<file path="src/rtl/pmem_burst_adaptor.sv">
// Purpose: cache line <-> DRAM burst adaptor. Accepts one 256-bit line read or
//          write, runs it as a BEATS x BEAT_WIDTH burst, answers with a one-cycle
//          pmem_resp.
// Latency: request seen in IDLE at cycle 0 -> pmem_resp at cycle 5 when memory
//          returns a beat every cycle. Each cycle without burst_resp adds one cycle.
// Backpressure: the memory paces the burst via burst_resp. The cache holds its
//          request until pmem_resp. A new request is taken no earlier than
//          2 cycles after pmem_resp.
// Ports:
//   clk, rst_n                       clock, async active-low reset
//   pmem_read/pmem_write             line request from cache (write wins)
//   pmem_address, pmem_wdata         line address (offset bits ignored), write line
//   pmem_resp, pmem_rdata            completion pulse, line buffer contents
//   burst_read/burst_write           burst request, held for the whole burst
//   burst_address, burst_wdata       line-aligned address, current write beat
//   burst_rdata, burst_resp          returning read beat, beat-transferred strobe
module pmem_burst_adaptor #(
  parameter int BEATS      = 4,
  parameter int BEAT_WIDTH = 64
) (
  input  logic                        clk,
  input  logic                        rst_n,
  input  logic                        pmem_read,
  input  logic                        pmem_write,
  input  logic [31:0]                 pmem_address,
  input  logic [BEATS*BEAT_WIDTH-1:0] pmem_wdata,
  output logic                        pmem_resp,
  output logic [BEATS*BEAT_WIDTH-1:0] pmem_rdata,
  output logic                        burst_read,
  output logic                        burst_write,
  output logic [31:0]                 burst_address,
  output logic [BEAT_WIDTH-1:0]       burst_wdata,
  input  logic [BEAT_WIDTH-1:0]       burst_rdata,
  input  logic                        burst_resp
);

  localparam int CW  = (BEATS > 1) ? $clog2(BEATS) : 1;
  // byte offset bits of a line address
  localparam int OFF = $clog2(BEATS * BEAT_WIDTH / 8);
  localparam logic [CW-1:0] LAST_BEAT = CW'(BEATS - 1);

  typedef enum logic [2:0] {
    IDLE,
    WR_BURST,
    RD_BURST,
    RESP,
    HOLD
  } state_t;

  state_t                             state_q, state_d;
  logic [CW-1:0]                      cnt_q;
  logic [BEATS-1:0][BEAT_WIDTH-1:0]   line_q;
  logic [31-OFF:0]                    addr_q;
  logic                               accept_wr;
  logic                               accept_rd;
  logic                               beat_done;

  // offset bits of the request address are don't-care
  logic unused_addr_bits;
  assign unused_addr_bits = ^pmem_address[OFF-1:0];

  always_ff @(posedge clk or negedge rst_n) begin
    if (!rst_n) begin
      state_q <= IDLE;
    end else begin
      state_q <= state_d;
    end
  end

  always_comb begin
    state_d   = state_q;
    accept_wr = 1'b0;
    accept_rd = 1'b0;
    case (state_q)
      IDLE: begin
        // write has priority; a concurrent read is taken later only if still held
        if (pmem_write) begin
          accept_wr = 1'b1;
          state_d   = WR_BURST;
        end else if (pmem_read) begin
          accept_rd = 1'b1;
          state_d   = RD_BURST;
        end
      end
      WR_BURST: if (burst_resp && cnt_q == LAST_BEAT) state_d = RESP;
      RD_BURST: if (burst_resp && cnt_q == LAST_BEAT) state_d = RESP;
      RESP:     state_d = HOLD;
      // cache drops its request during this cycle; never re-accept it here
      HOLD:     state_d = IDLE;
      default:  state_d = IDLE;
    endcase
  end

  assign beat_done = burst_resp && (state_q == WR_BURST || state_q == RD_BURST);

  always_ff @(posedge clk or negedge rst_n) begin
    if (!rst_n) begin
      cnt_q  <= '0;
      line_q <= '0;
      addr_q <= '0;
    end else begin
      if (accept_wr || accept_rd) begin
        addr_q <= pmem_address[31:OFF];
        cnt_q  <= '0;
      end
      if (accept_wr) begin
        line_q <= pmem_wdata;
      end
      if (beat_done) begin
        // wraps back to 0 after the last beat
        cnt_q <= cnt_q + 1'b1;
        if (state_q == RD_BURST) begin
          line_q[cnt_q] <= burst_rdata;
        end
      end
    end
  end

  assign pmem_resp     = (state_q == RESP);
  assign burst_write   = (state_q == WR_BURST);
  assign burst_read    = (state_q == RD_BURST);
  assign burst_address = {addr_q, {OFF{1'b0}}};
  assign burst_wdata   = line_q[cnt_q];
  assign pmem_rdata    = line_q;

endmodule

</file>
<file path="config.mk">
export PLATFORM = ihp-sg13g2
export DESIGN_NAME = pmem_burst_adaptor
export DESIGN_NICKNAME = d
export VERILOG_FILES = /design/src/rtl/pmem_burst_adaptor.sv
export SDC_FILE = /design/constraint.sdc
export NUM_CORES = 1
export LEC_CHECK = 0
export ABC_AREA = 1
export BUFFER_PORTS_ARGS = -buffer_cell sg13g2_buf_2
export CAP_MARGIN = 10
export CORE_MARGIN = 22
export CORE_UTILIZATION = 52
export CTS_BUF_LIST = sg13g2_buf_4
export DETAILED_ROUTE_END_ITERATION = 8
export HOLD_SLACK_MARGIN = 0.03
export PLACE_DENSITY = 0.84
export SYNTH_ARGS = -nofsm -noshare
export SYNTH_HDL_FRONTEND = slang
export SYNTH_SLANG_ARGS = --single-unit
export TNS_END_PERCENT = 10
</file>
<file path="constraint.sdc">
create_clock -name clk -period 1.7 [get_ports clk]
set_clock_uncertainty 0.2 [all_clocks]
set_input_delay 0.085 -clock clk [delete_from_list [all_inputs] [get_ports clk]]
set_output_delay 0.085 -clock clk [all_outputs]
set_load 0.005 [all_outputs]
</file>
Yosys cells after proc, flatten, opt, wreduce, memory -nomap -nowiden
Index checks and enable logic that the tools add are counted.

storage, ports and cells
  flip-flop bits (word level) = 288
  input bits = 357

cells by class
  equality and inequality tests = 6
  multiplexer cells = 19
  reduce and logical (&&, ||, !) cells = 9
  magnitude comparators = 2
  $add $sub $neg = 1

operators by type and width
  kind                 count
  $mux 256             3
  $bwmux 256           1
  $bmux 64 s2          1
  $demux 64 s2         1
  $mux 64              2
  $mux 3               3
  $pmux 3 s3           1
  $eq 3x2->1 const B   2
  $mux 1               5
  $mux 2               2
  $eq 3x1->1 const B   1
  $logic_and 1x1->1    3
  $logic_not 3->1      1
  $lt 2x3->1 const B   1
  $ne 3x3->1 const B   1
  $add 2x1->2 const B  1
  $eq 2x2->1 const B   1
  $ge 2x1->1 const B   1
  $logic_or 1x1->1     2
  $ne 2x1->1 const B   1
  $reduce_and 2->1     1
  $reduce_bool 2->1    1
  $reduce_or 2->1      1

Longest topological paths before layout
Gate-level depths: netlist of run 1.

  word-level depth = 7
  depth in mapped cells = 10

Worst setup path after synthesis of run 1
No wires, ideal clock.

  path kind = reg2reg
  start = register state_q[0]
  end = register line_q (netlist bit pmem_rdata[200])
  slack = 0.503 ns
  buffers on the path = 3
  stages on the path, launching flop included = 11
  period minus slack after synthesis = 1.197 ns
  data arrival time = 0.880 ns
  path through = dfrbpq_1 buf_8 nor2_2 nand2_2 nor2_2 nand2_2 buf_16 buf_16 nor2_2 nor2_1 nand2_1

between the ends
  longest elaborated chain between the ends = 6
  elaborated cells on any way between the ends = 10

RTL lines
  what                            RTL line  text
  start: declaration              50        state_t state_q, state_d;
  start signal: assignment        66        state_q <= state_d;
  $logic_not 3->1                 74        case (state_q)
  $mux 1                          74
  $mux 256                        106       if (accept_wr) begin
  $bwmux 256                      113       line_q[cnt_q] <= burst_rdata;
  $mux 256                        112       if (state_q == RD_BURST) begin
  $mux 256 (*)                    109       if (beat_done) begin
  end signal: assignment          107       line_q <= pmem_wdata;
  end signal: indexed assignment  113
  end: declaration                52        logic [BEATS-1:0][BEAT_WIDTH-1:0] line_q;

Every way passes the cells marked *; elsewhere a longest branch is shown, timed or not.
A chain may end at the register's enable or synchronous reset.

Worst setup path after layout of run 1
  start = register cnt_q[1]
  end = register line_q (netlist bit pmem_rdata[40])

between the ends
  longest elaborated chain between the ends = 7
  elaborated cells on any way between the ends = 8

RTL lines
  what                                                            RTL line  text
  start: declaration                                              51        logic [CW-1:0] cnt_q;
  start signal: assignment                                        111       cnt_q <= cnt_q + 1'b1;
  $lt 2x3->1 (not written as such) or $ge 2x1->1 (tied branches)  113
  $logic_and 1x1->1 (not written as such)                         113
  $mux 64 (not written as such)                                   113
  $demux 64 s2 (*)                                                113
  $bwmux 256 (*)                                                  113
  $mux 256 (*)                                                    112
  $mux 256 (*)                                                    109

Marks and branches as above.

==> results of run 1 <==
-- cell usage after synthesis, drive strengths merged --
cell type / n
buf: 156
a22oi: 128
o21ai: 1
nand3: 261
nor2b: 257
tielo: 1
nand2b: 2
mux2: 27
nand4: 1
nor2: 518
nor3: 5
inv: 71
dfrbpq: 288
nand2: 340
-- layout make-up --
class | count | area, um^2 | area share [%]
Inverter | 71 | 392 | 0.872
Clock buffer | 65 | 943 | 2.10
Timing Repair Buffer | 1397 | 15600 | 34.7
Tie cell | 5 | 36.3 | 0.0807
Multi-Input combinational cell | 1540 | 13700 | 30.4
Clock inverter | 31 | 205 | 0.456
Sequential cell | 288 | 14100 | 31.4
-- kinds of logic after synthesis --
group,share of synthesized area [%]
muxes,1.59
other,0.0236
and+or+nand+nor,38.2
DFF,45.9
buffers and inverters,9.84
AOI/OAI and AO/OA,4.54
-- routing by layer --
metal / wire [um] / global-route usage (%) / share of wire, %
Metal5: 1020 / 0.0294 / 0.77
Metal2: 55900 / 46.5 / 42
Metal3: 54200 / 28.1 / 41
Metal4: 21100 / 4.22 / 16
-- sequential cells by signal (all words and copies together), names as in the netlist --
signal	cells
addr_q	27
state_q	3
cnt_q	2
pmem_rdata	256
-- where the power goes --
group,total [uW],internal (uW),switching (uW)
Clock,3390,1480,1910
Combinational,13000,6020,6960
Sequential,16000,13600,2320
-- worst paths after layout --
| path | from | end | slack (ns) | depth (start not counted) |
|---|---|---|---|---|
| setup / recovery | cnt_q[1] | pmem_rdata[40] | -0.008 | 11 |
| setup reg to reg | cnt_q[1] | pmem_rdata[40] | -0.008 | 11 |
| hold reg to reg | pmem_rdata[48] | pmem_rdata[48] | 0.12 | 2 |
| max in group asynchronous | rst_n | addr_q[8] | 0.48 | 4 |
| min in group asynchronous | rst_n | pmem_rdata[145] | 0.34 | 3 |
| hold / removal | pmem_address[14] | addr_q[9] | 0.07 | 3 |
-- critical path: cells and delay by family (launching register included) --
| family | cells | cell delay (ns) |
|---|---|---|
| DFF | 1 | 0.22 |
| and+or+nand+nor | 5 | 0.37 |
| buffers and inverters | 6 | 0.79 |
-- through the flow --
stage | TNS (ns) | total power [uW] | cells | hold slack (ns) | utilization, %
floorplan | 0 | 20600 | 2060 | -0.0180 | -
global placement | 0 | 25600 | 2911 | 0.0777 | 63.0
detailed placement | 0 | 26000 | 2912 | 0.0837 | 63.1
CTS | 0 | 30000 | 3385 | 0.0311 | 75.7
global route | -1.50 | 33300 | 3397 | 0.0355 | 76.5
finish | -0.00817 | 32300 | 3397 | 0.0743 | 76.5
-- timing repair --
item,in CTS,in global routing
hold endpoints to repair,313,3
setup buffers,2,9
pin swaps,2,8
resized for setup,45,59
hold buffers,375,3
endpoints found under the setup margin,61,84
==> impl_metrics.env, run 1 <==
export IMPL_syn_to_final_growth_pct=46.0
export IMPL_fin_area_um2=44900
export IMPL_path_clk_slew_ns=0.07
export IMPL_fillCellCount=2004
export IMPL_fp_dieH_um=287
export IMPL_grt_setup_unrepaired="yes"
export IMPL_first_global_vias=21100
export IMPL_first_iter_violations=2943
export IMPL_critical_path_arrival_ns=1.79
export IMPL_worst_pin_slew_ns=0.314
export IMPL_syn_inst=2056
export IMPL_crit_fanout=8
export IMPL_syn_mean_instance_area_um2=15.0
export IMPL_fmax_mhz=585
export IMPL_hp_class="primary input to flop"
export IMPL_fin_crit_ns=1.71
export IMPL_place_area_um2=37100
export IMPL_io_buffers=701
export IMPL_overflow=0
export IMPL_critical_path_most_common_cell="buf_1"
export IMPL_timing_final_crit_share_pct=100
export IMPL_grt_max_degree=9
export IMPL_timing_slew_headroom_pct=87.5
export IMPL_viasPerCell=6.79
export IMPL_io_pins=712
export IMPL_num_vias=23100
export IMPL_cp_start_kind="flop"
export IMPL_clock_sinks=288
export IMPL_worst_slack_ns=-0.00817
export IMPL_ys_warn_count=1
export IMPL_num_antenna_cells=0
export IMPL_dieArea_um2=82500
export IMPL_status="finished, violations left"
export IMPL_drv_cap=0
export IMPL_ys_seq_elements=288
export IMPL_ys_types=21
export IMPL_place_hpwl_mm=78.9
export IMPL_route_detailed_drc=0
export IMPL_antenna_found_initial=0
export IMPL_endpoint_kind="flop"
export IMPL_cellPowerDensity_nw_per_um2=719
export IMPL_gp_congestion=0.655
export IMPL_grt_pass1_wl_mm=177
export IMPL_ir_worst_vdd_mv=13.9
export IMPL_yosysTopAreaCell="dfrbpq_1"
export IMPL_firstDrtPassIters=5
export IMPL_netlist_top_cells_area="dfrbpq_1, nand2_1, nand3_1"
export IMPL_h_tree_depth=3
export IMPL_cpPeakStageDelay_ns=0.26
export IMPL_route_antenna_remaining_nets=0
export IMPL_layout_common_cells="buf_2, dlygate4sd3_1, nand2_1"
export IMPL_rows=64
export IMPL_clock_path_buffers=3
export IMPL_path_cells="buf_1 -> nor2_2 -> buf_8 -> buf_1 -> nand2_2 -> buf_1 -> buf_1 -> buf_1 -> nor2_2 -> nor2_1 -> nand2_1"
export IMPL_drt_wirelength_per_cell_um=38.9
export IMPL_initial_utilization_pct=52.4
export IMPL_worstPathRequired_ns=1.78
export IMPL_drv_fanout=0
export IMPL_die_w_um=287
export IMPL_failed_checks="negative setup slack"
export IMPL_numCtsBuffers=58
export IMPL_critPathKind="flop to flop"
export IMPL_nets=3718
export IMPL_dp_slack_ns=0.0886
export IMPL_p_leak_uw=1.38
export IMPL_clk_latency_ns=0.40
export IMPL_finalSetupViolations=1
export IMPL_cts_root_buf="buf_4"
export IMPL_routed_wl_mm=132
export IMPL_core_um2=58800
export IMPL_drive_above_1_share_pct=32.2
export IMPL_layout_commonest_cell="buf_2"
export IMPL_taps=0
export IMPL_cts_tree="done"
export IMPL_cp_slowest_cell="buf_1"
export IMPL_synthDominantCellAreaShare_pct=45.9
export IMPL_ys_seq_area_share_pct=45.9
export IMPL_mappedNetlistArea_um2=30800
export IMPL_finalMaxSlewViolations=0
export IMPL_grtUsageTotal_pct=19.1
export IMPL_hold_viol_final=0
No activity file was read; power rests on OpenSTA's default activity.
==> run 2, diff against run 1 <==
Settings changed: CORE_ASPECT_RATIO set to 0.6.
==> impl_metrics.env, run 2 (same netlist as run 1, synthesis figures left out) <==
export IMPL_clockPowerShare_pct=10.3
export IMPL_grt_pass1_wl_mm=184
export IMPL_worst_path_buf_inv=3
export IMPL_fillCellCount=1996
export IMPL_comb_power_share_pct=41.4
export IMPL_fin_crit_ns=1.84
export IMPL_timing_slew_headroom_pct=87.7
export IMPL_failed_checks="negative setup slack"
export IMPL_dp_cells=2923
export IMPL_largest_reg_flops=256
export IMPL_io_pins=712
export IMPL_regToRegStartpoint="state_q[2]"
export IMPL_p_sw_uw=11500
export IMPL_clock_sinks=288
export IMPL_swShare_pct=35.1
export IMPL_hold_viol_final=0
export IMPL_critPathKind="flop to flop"
export IMPL_endpoint="pmem_rdata[132]"
export IMPL_firstDrtPassIters=6
export IMPL_die_w_um=358
export IMPL_cts_root_buf="buf_4"
export IMPL_cp_start_kind="flop"
export IMPL_drv_cap=0
export IMPL_worstSetupStartpoint="state_q[2]"
export IMPL_h_tree_depth=3
export IMPL_drv_fanout=0
export IMPL_cp_slowest_cell="dlygate4sd3_1"
export IMPL_worstPathRequired_ns=1.82
export IMPL_grt_max_degree=9
export IMPL_route_antenna_remaining_nets=0
export IMPL_hp_class="primary input to flop"
export IMPL_endpoint_kind="flop"
export IMPL_numCtsBuffers=57
export IMPL_worst_pin_slew_ns=0.308
export IMPL_r2r_cells=8
export IMPL_core_um2=58100
export IMPL_place_hpwl_mm=82.4
export IMPL_power_uw=32700
export IMPL_drive_above_1_share_pct=32.1
export IMPL_num_vias=23400
export IMPL_p_seq_share_pct=48.4
export IMPL_r2r_end="pmem_rdata[132]"
export IMPL_fin_util_pct=78.5
export IMPL_status="finished, violations left"
export IMPL_nets=3761
export IMPL_cts_tree="done"
export IMPL_fmax_mhz=544
export IMPL_final_cells=3438
export IMPL_layout_commonest_cell="buf_2"
export IMPL_dieArea_um2=83200
export IMPL_dr_wl_metal3_mm=51.7
export IMPL_ff2ff_setup_slack_ns=-0.14
export IMPL_grt_setup_unrepaired="yes"
export IMPL_ir_worst_vdd_mv=21.2
export IMPL_finalMaxSlewViolations=0
export IMPL_gp_congestion=0.656
export IMPL_cp_top_family="buffers and inverters"
export IMPL_timing_final_crit_share_pct=108
export IMPL_path_depth=8
export IMPL_initial_utilization_pct=52.9
export IMPL_finalSetupViolations=35
export IMPL_path_clk_slew_ns=0.07
export IMPL_p_leak_uw=1.30
export IMPL_cellInternalPower_uw=21200
export IMPL_route_detailed_drc=0
export IMPL_num_antenna_cells=0
export IMPL_clk_latency_ns=0.44
export IMPL_antenna_found_initial=0
export IMPL_cpPeakStageDelay_ns=0.41
export IMPL_layout_common_cells="buf_2, dlygate4sd3_1, nand2_1"
export IMPL_critical_path_arrival_ns=1.95
export IMPL_crit_fanout=8
export IMPL_drt_wirelength_per_cell_um=39.4
export IMPL_worst_slack_ns=-0.137
export IMPL_routed_wl_mm=136
export IMPL_path_cells="nor3_2 -> nand2_2 -> buf_8 -> buf_1 -> nor2b_1 -> dlygate4sd3_1 -> nor2_1 -> nand2_1"
export IMPL_overflow=0
export IMPL_io_buffers=701
export IMPL_fp_dieH_um=232
export IMPL_viasPerCell=6.80
export IMPL_cellPowerDensity_nw_per_um2=717
export IMPL_grtUsageTotal_pct=19.6
export IMPL_rows=49
export IMPL_clock_path_buffers=3
export IMPL_wl_metal2_mm=60.2
export IMPL_taps=0
export IMPL_first_global_vias=21400
export IMPL_first_iter_violations=2671
export IMPL_syn_to_final_growth_pct=48.3
export IMPL_wl_metal4_mm=22.8
-- run 2: cell count changes in the layout (fill, tap and decap cells not counted), moves of 2 or more --
cell           previous run  this run
buf_16                    0         8
inv_2                    11         9
buf_2                   739       751
buf_4                    98        82
buf_1                   220       234
dlygate4sd3_1           378       391
nand2_2                  11        14
inv_1                    87        95
buf_8                    27        32
nand2_1                 329       326
-- run 2: through the flow --
| step | instance area (um^2) | hold slack [ns] | TNS (ns) | setup slack [ns] |
|---|---|---|---|---|
| 2_1_floorplan | 30800 | -0.0180 | 0 | 0.503 |
| 3_3_place_gp | 37300 | 0.0786 | 0 | 0.163 |
| 3_5_place_dp | 37300 | 0.0781 | 0 | 0.0576 |
| 4_1_cts | 44900 | 0.0493 | -0.0799 | -0.0319 |
| 5_1_grt | 45700 | 0.0394 | -5.71 | -0.151 |
| 6_report | 45700 | 0.0846 | -1.28 | -0.137 |
-- run 2: routing by layer --
metal / up-vias / part of all wire (%) / GRT usage [%]
Metal2: 11100 / 44 / 47.9
Metal4: 119 / 17 / 6.43
Metal1: 9561 / - / -
Metal3: 2592 / 38 / 26.9
Metal5: - / 0.61 / 0.164
-- run 2: layout make-up --
class	instances	area [um^2]	area share, %
clock buffer	57	827	1.81
clock inverter	36	221	0.485
inverter	71	394	0.862
multi-input combinational	1540	13700	30.0
sequential	288	14100	30.9
tie	5	36.3	0.0795
timing repair buffer	1441	16400	35.9
-- run 2: power groups by stage --
stage	Clock, uW	Combinational [uW]	Sequential, uW
after CTS	3060	11700	15400
final	3360	13500	15800
after detailed placement	0	10800	15600
after global placement	0	10500	15500
after global routing	3520	14300	15900
after floorplan	0	5610	14900
-- run 2: worst register-to-register path: stages, from the launching register on --
cell and delay (ns):
dfrbpq_2 0.24, nor3_2 0.26, nand2_2 0.12, buf_8 0.11
buf_1 0.16, nor2b_1 0.11, dlygate4sd3_1 0.41, nor2_1 0.05
nand2_1 0.06
-- run 2: how the worst min path moves through the flow --
stage	startpoint	cells past startpoint	end	slack [ns]
floorplan	rst_n	0	addr_q[0]	-0.02
global placement	pmem_address[15]	2	addr_q[10]	0.08
detailed placement	pmem_address[15]	2	addr_q[10]	0.08
CTS	pmem_wdata[174]	5	pmem_rdata[174]	0.05
global route	pmem_wdata[249]	5	pmem_rdata[249]	0.04
finish	pmem_wdata[249]	5	pmem_rdata[249]	0.08
-- run 2: timing repair --
| item | 4_1_cts | 5_1_grt |
|---|---|---|
| gates resized for setup | 36 | 73 |
| hold buffers | 392 | 0 |
| setup buffers | 3 | 28 |
| pin swaps | 3 | 16 |
| hold endpoints to repair | 308 | 0 |
| setup endpoints to repair | 64 | 184 |
| cloned | 0 | 0 |
